==> src/rtl/rx_downsampler_iq.sv <==
// Runtime power-of-two I/Q decimator with pick/average modes, followed by
// round-half-up requantisation with saturation. I and Q run as two lanes sharing one frame counter.

module rx_ds_lane #(
  parameter int NBT_IN   = 8,
  parameter int NBT_OUT  = 8,
  parameter int MAX_LOG2 = 3,
  parameter int KW       = 2
) (
  input  logic                      clk,
  input  logic                      rst,
  input  logic                      acc_en,
  input  logic                      frame_start,
  input  logic                      load,
  input  logic                      mode,
  input  logic [KW-1:0]             k,
  input  logic signed [NBT_IN-1:0]  smp,
  output logic signed [NBT_OUT-1:0] y
);
  localparam int AW = NBT_IN + MAX_LOG2;
  localparam int S  = NBT_IN - NBT_OUT;

  logic signed [AW-1:0]      acc, total, smp_x;
  logic signed [AW:0]        rnd, avg_w;
  logic signed [NBT_IN-1:0]  avg, x;
  logic signed [NBT_OUT-1:0] y_nxt;

  assign smp_x = {{MAX_LOG2{smp[NBT_IN-1]}}, smp};
  // Running sum restarts with the first sample of a frame, so D = 1 is just the sample.
  assign total = frame_start ? smp_x : acc + smp_x;

  always_comb begin
    rnd = '0;
    if (k != '0) rnd = (AW+1)'(1) << (k - 1'b1);
  end

  assign avg_w = ($signed({total[AW-1], total}) + rnd) >>> k;
  assign avg   = NBT_IN'(avg_w);
  assign x     = mode ? avg : smp;

  if (S > 0) begin : g_rnd
    localparam logic signed [NBT_IN:0] HALF = (NBT_IN+1)'(1) << (S - 1);
    localparam logic signed [NBT_IN:0] MAXV = (NBT_IN+1)'((2 ** (NBT_OUT-1)) - 1);
    localparam logic signed [NBT_IN:0] MINV = (NBT_IN+1)'(-(2 ** (NBT_OUT-1)));
    logic signed [NBT_IN:0] xr;
    always_comb begin
      xr = ($signed({x[NBT_IN-1], x}) + HALF) >>> S;
      if (xr > MAXV)      y_nxt = NBT_OUT'(MAXV);
      else if (xr < MINV) y_nxt = NBT_OUT'(MINV);
      else                y_nxt = NBT_OUT'(xr);
    end
  end else begin : g_pass
    assign y_nxt = NBT_OUT'(x);
  end

  always_ff @(posedge clk or posedge rst) begin
    if (rst) begin
      acc <= '0;
      y   <= '0;
    end else begin
      if (acc_en) acc <= total;
      if (load)   y   <= y_nxt;
    end
  end
endmodule

module rx_downsampler_iq #(
  parameter int NBT_IN   = 8,
  parameter int NBF_IN   = 7,
  parameter int NBT_OUT  = 8,
  parameter int NBF_OUT  = 7,
  parameter int MAX_LOG2 = 3,
  parameter int NB_LOG   = 2
) (
  input  logic                      clk,
  input  logic                      i_reset,
  input  logic                      i_enable,
  input  logic                      i_valid,
  input  logic signed [NBT_IN-1:0]  i_sym_I,
  input  logic signed [NBT_IN-1:0]  i_sym_Q,
  input  logic [NB_LOG-1:0]         i_dec_log2,
  input  logic [MAX_LOG2-1:0]       i_phase,
  input  logic                      i_mode,
  output logic signed [NBT_OUT-1:0] o_sym_I,
  output logic signed [NBT_OUT-1:0] o_sym_Q,
  output logic                      o_valid
);
  localparam int NUM_LANES = 2;
  localparam int KW        = $clog2(MAX_LOG2 + 1);

  if (NBT_OUT > NBT_IN || NBF_OUT != NBF_IN - (NBT_IN - NBT_OUT)) begin : g_bad_cfg
    $error("rx_downsampler_iq: inconsistent output format");
  end

  typedef struct packed {
    logic [KW-1:0]       k;
    logic [MAX_LOG2-1:0] phase;
    logic                mode;
  } cfg_t;

  cfg_t                act, cfg_in, cur;
  logic [MAX_LOG2-1:0] cnt, mask;
  logic                frame_start, last, pick, accept, fire;

  always_comb begin
    cfg_in.k     = (int'(i_dec_log2) > MAX_LOG2) ? KW'(MAX_LOG2) : KW'(i_dec_log2);
    cfg_in.phase = i_phase;
    cfg_in.mode  = i_mode;
  end

  // At frame start the live inputs steer this sample; afterwards the latched copy does.
  assign frame_start = (cnt == '0);
  assign cur         = frame_start ? cfg_in : act;
  assign mask        = ~({MAX_LOG2{1'b1}} << cur.k);
  assign last        = (cnt == mask);
  assign pick        = (cnt == (cur.phase & mask));
  assign accept      = i_enable & i_valid;
  assign fire        = accept & (cur.mode ? last : pick);

  always_ff @(posedge clk or posedge i_reset) begin
    if (i_reset) begin
      cnt     <= '0;
      act     <= '0;
      o_valid <= 1'b0;
    end else begin
      o_valid <= fire;
      if (accept) begin
        cnt <= last ? '0 : cnt + 1'b1;
        if (frame_start) act <= cfg_in;
      end
    end
  end

  logic [NUM_LANES-1:0][NBT_IN-1:0]  smp;
  logic [NUM_LANES-1:0][NBT_OUT-1:0] y;

  assign smp = {i_sym_Q, i_sym_I};

  for (genvar l = 0; l < NUM_LANES; l++) begin : g_lane
    rx_ds_lane #(
      .NBT_IN(NBT_IN), .NBT_OUT(NBT_OUT), .MAX_LOG2(MAX_LOG2), .KW(KW)
    ) u_lane (
      .clk         (clk),
      .rst         (i_reset),
      .acc_en      (accept),
      .frame_start (frame_start),
      .load        (fire),
      .mode        (cur.mode),
      .k           (cur.k),
      .smp         (smp[l]),
      .y           (y[l])
    );
  end

  assign o_sym_I = y[0];
  assign o_sym_Q = y[1];
endmodule

==> config.mk <==
export PLATFORM = asap7
export DESIGN_NAME = rx_downsampler_iq
export DESIGN_NICKNAME = d
export VERILOG_FILES = /design/src/rtl/rx_downsampler_iq.sv
export SDC_FILE = /design/constraint.sdc
export NUM_CORES = 1
export LEC_CHECK = 0
export BUFFER_PORTS_ARGS = -buffer_cell BUFx4_ASAP7_75t_R
export CAP_MARGIN = 20
export CORE_MARGIN = 1.5
export CORE_UTILIZATION = 53
export CORNER = WC
export CTS_CLUSTER_SIZE = 8
export DETAILED_ROUTE_END_ITERATION = 8
export GPL_ROUTABILITY_DRIVEN = 0
export PLACE_DENSITY = 0.83
export SLEW_MARGIN = 20
export SYNTH_ARGS = -nofsm -noshare
export SYNTH_HDL_FRONTEND = slang
export SYNTH_SLANG_ARGS = --single-unit
==> constraint.sdc <==
# times in ps, capacitances in fF
create_clock -name clk -period 1220 [get_ports clk]
set_clock_uncertainty 5 [all_clocks]
set_input_delay 61 -clock clk [delete_from_list [all_inputs] [get_ports clk]]
set_output_delay 61 -clock clk [all_outputs]
set_load 0.5 [all_outputs]
-- Word-level counts from Yosys, hierarchy flattened
Index checks and enable logic that the tools add are counted.
- bits of input ports: 26
- flip-flop bits (word level): 48
- reductions and logical operators: 2
- multiplexer cells: 8
- eq/ne operators: 2
- bitwise logic cells: 4
- add/sub/neg operators: 6
- shift operators: 4
- operators by type and width (operator ; number):
    $add 11x12->12 ; 2
    $sshr 12x2->8 ; 2
    $add 11x8->11 ; 2
    $mux 11 ; 2
    $mux 8 ; 2
    $mux 12 ; 1
    $shl 1x2->12 const A ; 1
    $eq 3x3->1 ; 2
    $mux 6 ; 1
    $add 3x1->3 const B ; 1
    $and 3x3->3 ; 1
    $logic_not 3->1 ; 1
    $mux 3 ; 1
    $not 3->3 ; 1
    $shl 3x2->3 const A ; 1
    $and 1x1->1 ; 2
    $reduce_bool 2->1 ; 1
    $sub 2x1->2 const B ; 1
    $mux 1 ; 1

-- Logic depth before layout (Yosys ltp)
Gate-level depths: netlist of the first run.
- word-level depth: 8
- mapped depth: 19

-- By module
From an unflattened synthesis of the first run, not the netlist that was laid out.
- cell total of the unflattened synthesis: 643
- area total of the unflattened synthesis: 79.505 um^2
- modules (own cells, without submodules) (module ; instances ; sequential area each (um^2) ; area an instance (um^2) ; cells an instance):
    rx_ds_lane ; 2 ; 7.203 ; 34.278 ; 280
    rx_downsampler_iq ; 1 ; 3.791 ; 10.950 ; 83

-- Worst setup path before layout of the first run
No wires, ideal clock.
- kind: reg2reg
- start point: register cnt[2]
- end point: register g_lane[0].u_lane.y[6]
- period minus slack after synthesis: 947.5 ps
- required time: 1175.1 ps
- setup slack: 272.5 ps
- path buffers: 5
- data arrival time: 902.5 ps
- cell stages (with the launch flop): 20
- cell sequence: DFFASRHQNx1 -> BUFx12f -> NAND3x2 -> BUFx3 -> BUFx2 -> BUFx2 -> BUFx2 -> NAND2x1 -> XNOR2x2 -> AO21x1 -> NAND2x1 -> FAx1 -> INVx1 -> AO31x2 -> AO221x1 -> AOI211x1 -> XNOR2x2 -> AO221x1 -> OA211x2 -> OAI22x1
- cells in the longest elaborated chain, start to end: 8
- elaborated cells between the ends (all ways): 17
- those cells by class: 2 x add/sub; 2 x eq/ne; 3 x shift; 5 x mux; 3 x bitwise; 2 x reduce/logical
- RTL lines (what ; line ; RTL):
    start, declared ; 102 ; logic [MAX_LOG2-1:0] cnt, mask;
    start signal, assigned ; 128 ; cnt <= last ? '0 : cnt + 1'b1;
    $logic_not 3->1 ; 112 ; assign frame_start = (cnt == '0);
    $mux 6 ; n/a ;
    $sub 2x1->2 / $shl 3x2->3 (equally long branches) ; 34, 114 ;
    $shl 1x2->12 / $not 3->3 (equally long branches) ; 34, 114 ;
    $mux 12 / $and 3x3->3 (equally long branches) ; 34, 116 ;
    $add 11x12->12 / $eq 3x3->1 (equally long branches) ; 37, 116 ;
    $sshr 12x2->8 / $mux 1 (equally long branches) ; 37, 118 ;
    $mux 8 / $and 1x1->1 (equally long branches) ; 39, 118 ;
    end signal, assigned ; 62 ; if (load) y <= y_nxt;
    end, declared ; 18 ; output logic signed [NBT_OUT-1:0] y
Several ways; a longest one is shown, not always the timed one.
A chain may end at the register's enable or synchronous reset.

-- Final worst setup path of the first run
- start point: register cnt[0]
- end point: register g_lane[0].u_lane.y[6]
The elaborated chain is that of the path after synthesis.

==> results.md, run 1 <==
| Parameter | Value |
|---|---|
| Most used flip-flop cell after synthesis | DFFASRHQNx1_ASAP7_75t_R |
| Number of nets at the end of the flow | 738 |
| Launching element type of the critical path | flip-flop |
| Summed instance area of the synthesized netlist | 77.9 µm² |
| Simple-gate area share of the yosys netlist | 29.1% |
| Element type at the critical path end | flip-flop |
| Power density over the cells | 5390 nW/µm² |
| Placement Rows | 44 |
| Fraction of power consumed by the clock network | 4.6% |
| Post-synthesis cell type with the largest combined area | DFFASRHQNx1_ASAP7_75t_R |
| Net Sw Frac | 45.3% |
| Final setup violation count | 0 |
| M2 layer wirelength in the final routing | 604 µm |
| Count of buffer and inverter cells on the critical path | 2 |
| Total length of routed M4 wires | 165 µm |
| CTS sink count | 48 |
| Post-synthesis share of cell area spent on xor and xnor gates | 6.22% |
| First-pass iteration count of the detailed router | 4 |
| Crit-path cells | NAND3x2, BUFx2, NAND2x1, XNOR2x2, AO21x1, NAND2x1, FAx1, INVx1, AO31x2, AO221x1, AOI211x1, XNOR2x2, AO221x1, OA211x2, OAI22x1 |
| Ratio of cells with drive above 1 in the final layout | 30.2% |
| Relative contribution of combinational cells to total power | 75.8% |
| Total leakage power | 789 nW |
| Power, Total | 0.000459 W |
| Number of input and output port buffers inserted | 42 |
| Number of clock buffers inserted by TritonCTS | 5 |
| Total number of vias | 6222 |
| Via density | 7.81 |
| Mapped Cells | 639 |
| TritonCTS clock tree | done |
| Critical path endpoint | g_lane[0].u_lane.y[6] |
| Reg-to-Reg Start | cnt[0] |
| Dominant combinational cell family by area after synthesis | compound AO/OA/AOI/OAI gates |
| Worst R2R Setup Slack | 194 ps |
| IR Drop Worst-Case VDD | 1.54 mV |
| Number of filler instances in the final layout | 751 |
| End of the worst register-to-register path | g_lane[0].u_lane.y[6] |
| Global-route wire length before repair | 2660 µm |
| Maximum buffer depth of the clock tree | 2 |
| Clock-pin transition on the worst setup and hold timing paths | 40 ps |
| Highest net fanout along the worst path | 29 |
| Run status | complete, no violations |
| Aggregate global-route resource usage | 8.64% |
| Power spent charging and discharging nets | 0.000208 W |
| Arrival time of the worst setup path | 1071 ps |
| Remaining global-route overflow | 0 |
| Wire length per cell after detailed routing | 2.07 µm |
| Worst Setup SP | cnt[0] |
| Min Tclk post-route | 1026 ps |
| Complex-gate fraction of the synthesized area | 31.4% |
| Post-synth ARST share | 100% |
| Post-synthesis average cell area | 0.122 µm² |
| Maximum number of pins on one net before global-route repair | 30 |
| Worst Path Class, Setup | flip-flop to flip-flop |
| Number of global-route vias before repair | 5605 |
| Sequential share of power | 19.6% |
| Register-to-Register Path Depth | 15 |
| Initial standard-cell utilization of the core | 54.2% |
| Proportion of synthesized chip area in sequential cells | 23.4% |
| Hold buffers post-CTS | 0 |
| Achievable clock frequency | 974 MHz |
| Fraction of the mapped netlist area in adder cells | 1.55% |
| Area of the die | 229 µm² |
| Clock root buffer master | BUFx4_ASAP7_75t_R |
| Insertion delay of the later-clocked pin in the worst-skew pair | 85 ps |
| Worst slack after detailed placement | 206 ps |
| Delay contributed by the slowest stage of the critical path | 169 ps |
| Number of diodes added for antenna fixing | 0 |
| WL final | 1650 µm |
| Synth Register Bits | 48 |
| Detail Route M3 WL | 837 µm |
| Setup bufs post-CTS | 0 |
| Clock H-tree levels | 2 |
| Count of yosys warnings during synthesis | 1 |
| Number of pins with negative max-slew slack in the final report | 0 |
| Antenna viol nets, final | 0 |
| Iteration-0 DRC count of the detailed router | 213 |
| Final worst hold slack | 11.4 ps |
| Synth-to-layout area growth | 9.40% |
| Required @ worst endpoint | 1265 ps |
| Synth top area cells | DFFASRHQNx1_ASAP7_75t_R (23%), NAND2x1_ASAP7_75t_R (6.7%), AO21x1_ASAP7_75t_R (6.2%) |
| Netlist cell types | 45 |
| Share of the synthesized area in the top cell type | 23.4% |
| Die Span Y | 15.1 µm |
| Detail Placement HPWL | 1250 µm |
| Final period util | 84.1% |
| Critical-path top delay cell | DFFASRHQNx1_ASAP7_75t_R |
| Max Cap Viol | 0 |
| Kind of cell adding the most delay to the critical path | compound AO/OA/AOI/OAI gates |
| Number of gates on the worst path with buffers counted | 15 |
| RSZ-0062 raised after global routing | no |
| Placeable core region | 144 µm² |
| Count of endpoints failing hold in the final timing report | 0 |
| Number of remaining DRC errors | 0 |
| Post-cts gate resize count | 0 |
| Worst-margin pin slew | 248 ps |
| Final sum of negative setup slack | 0 ps |
| Horizontal die dimension | 15.1 µm |
| Internal power | 0.000251 W |
| HP Class | input port to flip-flop |
| Final worst slack | 194 ps |
| IO Pins | 43 |
| Worst slew margin | 22.5% |
==> power groups by stage <==
stage / clock, W / combinational [W] / sequential (W)
after floorplan: 0 / 0.000317 / 0.0000798
after global placement: 0 / 0.000337 / 0.0000903
after detailed placement: 0 / 0.000343 / 0.0000911
after CTS: 0.0000213 / 0.000345 / 0.0000899
after global routing: 0.0000225 / 0.000362 / 0.0000918
final: 0.0000210 / 0.000348 / 0.0000902
==> how the worst min path moves through the flow <==
stage	startpoint	end	slack, ps	cells after the start
CTS	i_phase[0]	act[1]	9	2
global route	i_phase[2]	act[3]	7	2
floorplan	i_sym_I[5]	g_lane[0].u_lane.y[5]	67	2
detailed placement	g_lane[1].u_lane.y[2]	g_lane[1].u_lane.y[2]	78	1
finish	i_phase[0]	act[1]	11	2
global placement	g_lane[1].u_lane.y[2]	g_lane[1].u_lane.y[2]	77	1
==> through the flow <==
stage	instance area (µm²)	util, %	instances
finish	85.2	59.3	797
CTS	85.0	59.2	795
floorplan	79.9	-	686
detailed placement	84.2	58.6	787
global placement	84.0	58.4	785
global route	85.2	59.3	797
==> routing by layer <==
layer,GRT usage (%),vias to the layer above,share of wire [%]
M1,-,2348,-
M2,20.6,3379,37
M3,17.8,454,51
M4,1.41,41,10
M5,1.77,0,2.5
M6,0,0,0
M7,0,-,0
==> sequential cells by signal, indices dropped and copies added, names as in the netlist <==
signal,flops
act,6
o_valid,1
g_lane.u_lane.y,16
g_lane.u_lane.acc,22
cnt,3
==> area by class of cell <==
type	instances	area, µm²	area share (%)
Clock buffer	8	0.831	0.976
Inverter	68	3.02	3.54
Multi-Input combinational cell	483	53.2	62.5
Sequential cell	48	18.2	21.4
Tap cell	88	2.57	3.01
Tie cell	48	2.10	2.46
Timing Repair Buffer	54	5.26	6.18
==> kinds of logic (layout without fill, tap and decap cells) <==
kind of cell             after synthesis  count (layout)
buffers and inverters                107             130
XOR/XNOR                              30              30
adder cells (fa/ha/maj)                7               7
flip-flops                            48              48
other                                  1              48
AND/OR/NAND/NOR                      240             240
AO/OA/AOI/OAI                        206             206
==> placed cells by master (no fill, tap or decap), drive strengths merged <==
cell	count
OR3	25
OR4	18
NOR3	2
OA222	1
AOI211	15
OAI22	8
AO32	1
NAND3	8
DFFASRHQN	48
BUF	62
INV	68
OR5	3
AO21	55
NOR2	26
FA	4
XNOR2	21
AO211	1
OA21	37
NAND2	60
AND4	19
XOR2	9
MAJ	3
AO31	5
AND5	4
OAI21	25
AO22	8
OA211	23
AO221	9
TIEHI	48
AOI21	12
OR2	6
AOI221	2
AND2	41
AO222	2
AOI22	2
AND3	28
==> synth_stat cells (2+ instances only) <==
cell / count
AND2x2_ASAP7_75t_R: 40
AND3x1_ASAP7_75t_R: 27
AND4x1_ASAP7_75t_R: 19
AND5x1_ASAP7_75t_R: 4
AO21x1_ASAP7_75t_R: 55
AO221x1_ASAP7_75t_R: 9
AO222x2_ASAP7_75t_R: 2
AO22x1_ASAP7_75t_R: 8
AO31x2_ASAP7_75t_R: 5
AOI211x1_ASAP7_75t_R: 15
AOI21x1_ASAP7_75t_R: 12
AOI221x1_ASAP7_75t_R: 2
AOI22x1_ASAP7_75t_R: 2
BUFx2_ASAP7_75t_R: 24
BUFx3_ASAP7_75t_R: 9
BUFx4f_ASAP7_75t_R: 4
DFFASRHQNx1_ASAP7_75t_R: 48
FAx1_ASAP7_75t_R: 4
INVx1_ASAP7_75t_R: 66
INVx2_ASAP7_75t_R: 2
MAJx2_ASAP7_75t_R: 3
NAND2x1_ASAP7_75t_R: 60
NAND3x1_ASAP7_75t_R: 7
NOR2x1_ASAP7_75t_R: 26
NOR3x1_ASAP7_75t_R: 2
OA211x2_ASAP7_75t_R: 23
OA21x2_ASAP7_75t_R: 37
OAI21x1_ASAP7_75t_R: 25
OAI22x1_ASAP7_75t_R: 8
OR2x2_ASAP7_75t_R: 6
OR3x1_ASAP7_75t_R: 25
OR4x1_ASAP7_75t_R: 18
OR5x1_ASAP7_75t_R: 3
XNOR2x1_ASAP7_75t_R: 2
XNOR2x2_ASAP7_75t_R: 19
XOR2x2_ASAP7_75t_R: 9
(Power assumes the default switching activity.)
==> run 2, diff against run 1 <==
ABC_AREA = 1   (was default)
clock period = 980 ps   (was 1220 ps; I/O delays follow)
==> results.md, run 2 <==
| Parameter | Value | Delta |
|---|---|---|
| Final sum of negative setup slack | 0 ps | unchanged |
| Count of endpoints failing hold in the final timing report | 0 | unchanged |
| WL final | 1530 µm | -7.1% |
| Net Sw Frac | 51.3% | +6.0 points |
| Ratio of cells with drive above 1 in the final layout | 21.5% | -8.7 points |
| Biggest register | g_lane.u_lane.acc |  |
| Proportion of synthesized chip area in sequential cells | 24.0% | +0.61 points |
| Number of diodes added for antenna fixing | 0 | unchanged |
| Post-synthesis average cell area | 0.117 µm² | -3.6% |
| Netlist cell types | 34 | -24% |
| Clock H-tree levels | 2 | unchanged |
| Detail Placement HPWL | 1230 µm | -1.7% |
| RSZ-0062 raised after global routing | no |  |
| Hold buffers post-CTS | 1 | +1 |
| Worst Path Class, Setup | flip-flop to flip-flop |  |
| Global-route wire length before repair | 2530 µm | -5.1% |
| Aggregate global-route resource usage | 8.43% | -0.20 points |
| Run status | complete, no violations |  |
| Most used flip-flop cell after synthesis | DFFASRHQNx1_ASAP7_75t_R |  |
| M2 layer wirelength in the final routing | 561 µm | -7.1% |
| Worst slew margin | 23.4% | +0.92 points |
| Detail Route M3 WL | 772 µm | -7.8% |
| Number of nets at the end of the flow | 759 | +2.8% |
| Power density over the cells | 7230 nW/µm² | +34% |
| Clock-pin transition on the worst setup and hold timing paths | 39 ps | about the same |
| HP Class | input port to flip-flop |  |
| Crit-path cells | NAND3x2, BUFx2, NAND2x1, NAND2x1, NAND2x1, AO21x1, OR5x1, AND2x4, INVx2, OA22x2 |  |
| Max FFs per register | 22 | unchanged |
| First-pass iteration count of the detailed router | 2 | -2 |
| Power, Total | 0.000611 W | +33% |
| Min-delay src | i_phase[0] |  |
| Achievable clock frequency | 1180 MHz | +21% |
| Post-cts gate resize count | 0 | unchanged |
| Insertion delay of the later-clocked pin in the worst-skew pair | 87 ps | +2 ps |
| Setup bufs post-CTS | 0 | unchanged |
| Most frequent standard cell in the layout excluding fill and tap cells | INVx1_ASAP7_75t_R |  |
| CTS sink count | 48 | unchanged |
| Total leakage power | 777 nW | -1.5% |
| Initial standard-cell utilization of the core | 54.8% | +0.58 points |
| IR Drop Worst-Case VDD | 2.21 mV | +43% |
| Maximum number of pins on one net before global-route repair | 34 | +13% |
| Launching element type of the critical path | flip-flop |  |
| Required @ worst endpoint | 1034 ps | -230 ps |
| Highest net fanout along the worst path | 19 | -34% |
| Area occupied by multi-input gates | 51.2 µm² | -3.8% |
| Final worst slack | 133 ps | -60.8 ps |
| Synth Register Bits | 48 | unchanged |
| Top library cells by usage in the layout, fill and taps aside | INVx1_ASAP7_75t_R (99), NOR2x1_ASAP7_75t_R (96), OAI21x1_ASAP7_75t_R (65) |  |
| Maximum buffer depth of the clock tree | 2 | unchanged |
| Share of the synthesized area in the top cell type | 24.0% | +0.61 points |
| Power spent charging and discharging nets | 0.000313 W | +51% |
| Via density | 6.98 | -11% |
| Horizontal die dimension | 15.0 µm | -1.0% |
| Die Span Y | 15.0 µm | -1.0% |
| Library cell with the highest instance count after synthesis | INVx1_ASAP7_75t_R |  |
| Regs by FF count | g_lane.u_lane.acc (22), g_lane.u_lane.y (16), act (6) |  |
| Antenna viol nets, final | 0 | unchanged |
| Total number of vias | 5695 | -8.5% |
| Area of the die | 224 µm² | -2.1% |
| Number of global-route vias before repair | 5342 | -4.7% |
| Critical-path top delay cell | DFFASRHQNx1_ASAP7_75t_R |  |
| Post-synth ARST share | 100% | unchanged |
| Summed instance area of the synthesized netlist | 75.9 µm² | -2.5% |
| Kind of cell adding the most delay to the critical path | simple AND/OR/NAND/NOR gates |  |
| Number of remaining DRC errors | 0 | unchanged |
| Worst-margin pin slew | 245 ps | -2.95 ps |
| TritonCTS clock tree | done |  |
| Number of filler instances in the final layout | 730 | -2.8% |
| Iteration-0 DRC count of the detailed router | 94 | -56% |
| Min Tclk post-route | 847 ps | -179 ps |
| Number of input and output port buffers inserted | 42 | unchanged |
| Number of clock buffers inserted by TritonCTS | 5 | unchanged |
| Count of yosys warnings during synthesis | 1 | unchanged |
| Worst slack after detailed placement | 144 ps | -61.3 ps |
| Sequential share of power | 16.6% | -3.0 points |
| Synth top area cells | DFFASRHQNx1_ASAP7_75t_R (24%), NOR2x1_ASAP7_75t_R (11%), OAI21x1_ASAP7_75t_R (10%) |  |
| Area used by sequential logic in the layout | 18.2 µm² | unchanged |
| Number of pins with negative max-slew slack in the final report | 0 | unchanged |
| Final period util | 86.4% | +2.3 points |
| Remaining global-route overflow | 0 | unchanged |
| Placeable core region | 139 µm² | -3.6% |
| Internal power | 0.000297 W | +18% |
| Delay contributed by the slowest stage of the critical path | 147 ps | -22 ps |
| IO Pins | 43 | unchanged |
| Arrival time of the worst setup path | 901 ps | -170 ps |
| Relative contribution of combinational cells to total power | 79.1% | +3.3 points |
| Fraction of power consumed by the clock network | 4.3% | -0.3 points |
| Synth-to-layout area growth | 11.3% |  |
| Final instance area | 84.4 µm² | -0.86% |
| Wire length per cell after detailed routing | 1.88 µm | -9.3% |
| Clock root buffer master | BUFx4_ASAP7_75t_R |  |
| Worst Setup SP | cnt[0] |  |
| Placement Rows | 43 | -2.3% |
| Library cell appearing most often on the critical path | NAND2x1_ASAP7_75t_R |  |
| Element type at the critical path end | flip-flop |  |
| Cell area after placement | 83.5 µm² | -0.74% |
| Top cells by instance count after synthesis | INVx1_ASAP7_75t_R (100), NOR2x1_ASAP7_75t_R (96), OAI21x1_ASAP7_75t_R (65), AO21x1_ASAP7_75t_R (58), AOI21x1_ASAP7_75t_R (57) |  |
| Count of buffer and inverter cells on the critical path | 2 | unchanged |
| Mapped Cells | 646 | +1.1% |
| Final setup violation count | 0 | unchanged |
| Post-synthesis cell type with the largest combined area | DFFASRHQNx1_ASAP7_75t_R |  |
| Max Cap Viol | 0 | unchanged |
| Reg-to-Reg Start | cnt[0] |  |
| Total length of routed M4 wires | 166 µm | +0.61% |
==> run 2: power groups by stage <==
stage / Sequential, W / Clock (W) / Combinational, W
floorplan: 0.0000969 / 0 / 0.000430
detailed placement: 0.000103 / 0 / 0.000480
finish: 0.000101 / 0.0000264 / 0.000483
global placement: 0.000102 / 0 / 0.000473
global route: 0.000103 / 0.0000281 / 0.000506
CTS: 0.000101 / 0.0000268 / 0.000482
==> run 2: layout make-up <==
| class | instances | area share [%] |
|---|---|---|
| Multi-Input combinational cell | 470 | 60.6 |
| Timing Repair Buffer | 53 | 6.03 |
| Tap cell | 86 | 2.97 |
| Inverter | 103 | 5.40 |
| Sequential cell | 48 | 21.5 |
| Clock buffer | 8 | 0.984 |
| Tie cell | 48 | 2.49 |
==> run 2: worst register-to-register path, stage delays in order (launching register included) <==
cell and delay (ps):
DFFASRHQNx1_ASAP7_75t_R 147, NAND3x2_ASAP7_75t_R 74, BUFx2_ASAP7_75t_R 113, NAND2x1_ASAP7_75t_R 42, NAND2x1_ASAP7_75t_R 98, NAND2x1_ASAP7_75t_R 38
AO21x1_ASAP7_75t_R 40, OR5x1_ASAP7_75t_R 89, AND2x4_ASAP7_75t_R 64, INVx2_ASAP7_75t_R 62, OA22x2_ASAP7_75t_R 50
==> run 2: per-layer routing <==
layer / up-vias / GRT usage, % / part of all wire, %
M5: 0 / 1.51 / 2.1
M1: 2190 / - / -
M2: 3123 / 19.2 / 37
M4: 31 / 2.45 / 11
M3: 351 / 17.6 / 50
M6: 0 / 0 / 0
M7: - / 0 / 0
==> run 2: worst paths after layout <==
kind,endpoint,slack (ps),cells after the start
worst max-delay path,g_lane[1].u_lane.y[0],133,10
worst min-delay path,act[1],24,4
worst max register to register,g_lane[1].u_lane.y[0],133,10
worst min register to register,g_lane[0].u_lane.y[4],79,1
max in group asynchronous,g_lane[1].u_lane.acc[7],763,4
min in group asynchronous,g_lane[0].u_lane.acc[8],28,3
==> run 2: per-stage QoR <==
stage	instances	util [%]	hold WS, ps
floorplan	693	-	74.7
global placement	807	60.3	78.7
detailed placement	807	60.3	79.7
CTS	816	60.9	21.9
global route	816	60.9	21.0
finish	816	60.9	24.0
==> run 2: cell families (layout without fill, tap and decap cells) <==
logic type	Yosys count	after routing	share of synthesized area [%]
DFF	48	48	24.0
buffers and inverters	127	164	8.53
and+or+nand+nor	210	210	26.8
other	1	48	0.0576
xor gates and xnor gates	35	35	7.40
adders and majority gates	6	6	1.42
AOI/OAI and AO/OA	219	219	31.8
==> run 3, diff against run 2 <==
ABC_AREA = default   (was 1)
==> results.md, run 3 (same netlist as run 1, synthesis figures left out) <==
| Parameter | Value | Delta |
|---|---|---|
| Wire length per cell after detailed routing | 2.03 µm | +8.1% |
| Critical-path top delay cell | DFFASRHQNx1_ASAP7_75t_R |  |
| Number of diodes added for antenna fixing | 0 | unchanged |
| Worst-margin pin slew | 210 ps | -35.0 ps |
| Required @ worst endpoint | 1032 ps | -2 ps |
| Area occupied by multi-input gates | 53.2 µm² | +4.0% |
| Count of buffer and inverter cells on the critical path | 2 | unchanged |
| Worst slew margin | 34.4% | +11 points |
| Area used by sequential logic in the layout | 18.2 µm² | unchanged |
| First-pass iteration count of the detailed router | 4 | +2 |
| Most frequent standard cell in the layout excluding fill and tap cells | INVx1_ASAP7_75t_R |  |
| Regs by FF count | g_lane.u_lane.acc (22), g_lane.u_lane.y (16), act (6) |  |
| Launching element type of the critical path | flip-flop |  |
| IO Pins | 43 | unchanged |
| Ratio of cells with drive above 1 in the final layout | 31.2% | +9.6 points |
| Number of remaining DRC errors | 0 | unchanged |
| Top library cells by usage in the layout, fill and taps aside | INVx1_ASAP7_75t_R (65), NAND2x1_ASAP7_75t_R (60), AO21x1_ASAP7_75t_R (55) |  |
| Placeable core region | 144 µm² | +3.7% |
| Remaining global-route overflow | 0 | unchanged |
| Min Tclk post-route | 917 ps | +70.4 ps |
| Number of global-route vias before repair | 5608 | +5.0% |
| WL final | 1640 µm | +6.9% |
| Initial standard-cell utilization of the core | 54.2% | -0.58 points |
| Highest net fanout along the worst path | 20 | +1 |
| Final worst slack | 62.7 ps | -70.4 ps |
| Number of nets at the end of the flow | 748 | -1.4% |
| Die Span Y | 15.1 µm | +1.0% |
| CTS sink count | 48 | unchanged |
| Number of pins with negative max-slew slack in the final report | 0 | unchanged |
| Placement Rows | 44 | +2.3% |
| Detail Placement HPWL | 1260 µm | +1.8% |
| Number of clock buffers inserted by TritonCTS | 5 | unchanged |
| Max FFs per register | 22 | unchanged |
| Achievable clock frequency | 1090 MHz | -7.7% |
| Via density | 7.85 | +12% |
| Final core utilization | 59.8% | -1.1 points |
| Count of endpoints failing hold in the final timing report | 0 | unchanged |
| Clock-pin transition on the worst setup and hold timing paths | 44 ps | +4 ps |
| Final setup violation count | 0 | unchanged |
| Biggest register | g_lane.u_lane.acc |  |
| Maximum buffer depth of the clock tree | 2 | unchanged |
| Worst slack after detailed placement | 72.1 ps | -72.2 ps |
| Kind of cell adding the most delay to the critical path | compound AO/OA/AOI/OAI gates |  |
| Clock root buffer master | BUFx4_ASAP7_75t_R |  |
| Aggregate global-route resource usage | 8.57% | +0.14 points |
| Delay contributed by the slowest stage of the critical path | 146 ps | about the same |
| Synth-to-layout area growth | 10.4% |  |
| IR Drop Worst-Case VDD | 1.87 mV | -15% |
| Power density over the cells | 6640 nW/µm² | -8.2% |
| Run status | complete, no violations |  |
| Final period util | 93.6% | +7.2 points |
| Clock H-tree levels | 2 | unchanged |
| Maximum number of pins on one net before global-route repair | 28 | -18% |
| Crit-path cells | NAND3x2, AO21x1, AND2x2, INVx1, FAx1, INVx1, AO31x2, AO221x1, AOI211x1, XNOR2x2, AO221x1, OA211x2, OAI22x1 |  |
| Area of the die | 229 µm² | +2.1% |
| Element type at the critical path end | flip-flop |  |
| Arrival time of the worst setup path | 969 ps | +68 ps |
| Insertion delay of the later-clocked pin in the worst-skew pair | 87 ps | about the same |
| Setup bufs post-CTS | 0 | unchanged |
| Worst Path Class, Setup | flip-flop to flip-flop |  |
| Antenna viol nets, final | 0 | unchanged |
| Total leakage power | 805 nW | +3.7% |
| Reg-to-Reg Start | cnt[0] |  |
| Final worst hold slack | 2.42 ps | -21.6 ps |
| Number of filler instances in the final layout | 747 | +2.3% |
| Power, Total | 0.000570 W | -6.6% |
| Horizontal die dimension | 15.1 µm | +1.0% |
| Number of input and output port buffers inserted | 42 | unchanged |
| Total number of vias | 6333 | +11% |
| Max Cap Viol | 0 | unchanged |
| Min-delay src | i_sym_Q[4] |  |
| RSZ-0062 raised after global routing | no |  |
| HP Class | input port to flip-flop |  |
| Worst Setup SP | cnt[0] |  |
| Global-route wire length before repair | 2660 µm | +5.3% |
| Final sum of negative setup slack | 0 ps | unchanged |
| TritonCTS clock tree | done |  |
| Iteration-0 DRC count of the detailed router | 194 | +110% |
run 3: cell types whose count changed in the layout (fill, tap and decap cells not counted), moves of 21 or more:
cell                 delta
AOI21x1_ASAP7_75t_R    -45
OA211x2_ASAP7_75t_R    +23
NOR2x1_ASAP7_75t_R     -70
INVx1_ASAP7_75t_R      -34
OAI21x1_ASAP7_75t_R    -40
OR3x1_ASAP7_75t_R      +21
run 3: per-layer routing:
layer	global-route usage (%)	part of all wire [%]	wire, µm
M2	20.1	36	593
M3	18.2	52	854
M4	1.43	9.8	160
M5	1.39	1.8	30
M6	0	0	0
M7	0	0	0
run 3: per-stage QoR:
step,instances,cell area [µm²]
3_3_place_gp,793,84.7
5_1_grt,807,85.9
3_5_place_dp,793,84.7
2_1_floorplan,686,79.9
6_report,807,85.9
4_1_cts,805,85.7
run 3: path summary, 6_finish.rpt:
| kind | endpoint | slack (ps) | cells after the start |
|---|---|---|---|
| min in group asynchronous | g_lane[0].u_lane.acc[6] | 23 | 3 |
| min reg2reg | g_lane[1].u_lane.y[2] | 76 | 1 |
| max | g_lane[0].u_lane.y[6] | 63 | 13 |
| max reg2reg | g_lane[0].u_lane.y[6] | 63 | 13 |
| max in group asynchronous | g_lane[1].u_lane.y[1] | 772 | 4 |
| min | g_lane[1].u_lane.y[4] | 2 | 3 |
run 3: area by class of cell:
type / instances / share of cell area, %
multi-input cells: 483 / 61.9
clock buffers: 5 / 0.594
flip-flops and latches: 48 / 21.2
clock inverters: 3 / 0.254
inverters: 68 / 3.51
tie cells: 48 / 2.44
repair buffers: 64 / 7.13
well taps: 88 / 2.99
run 3: what timing repair did:
| action | CTS | global route |
|---|---|---|
| endpoints found under the setup margin | 0 | 0 |
| endpoints found under the hold margin | 7 | 0 |
| hold buffers | 4 | 0 |
| gates resized for setup | 0 | 0 |
run 3: worst min-delay path: stages:
cell and delay, ps:
BUFx4_ASAP7_75t_R 40, OAI21x1_ASAP7_75t_R 21, OAI22x1_ASAP7_75t_R 12
run 3: where the power goes:
part           internal (W)  switching, W
Sequential        0.0000792     0.0000298
Combinational      0.000222      0.000214
Clock            0.00000831     0.0000158
Total              0.000310      0.000260
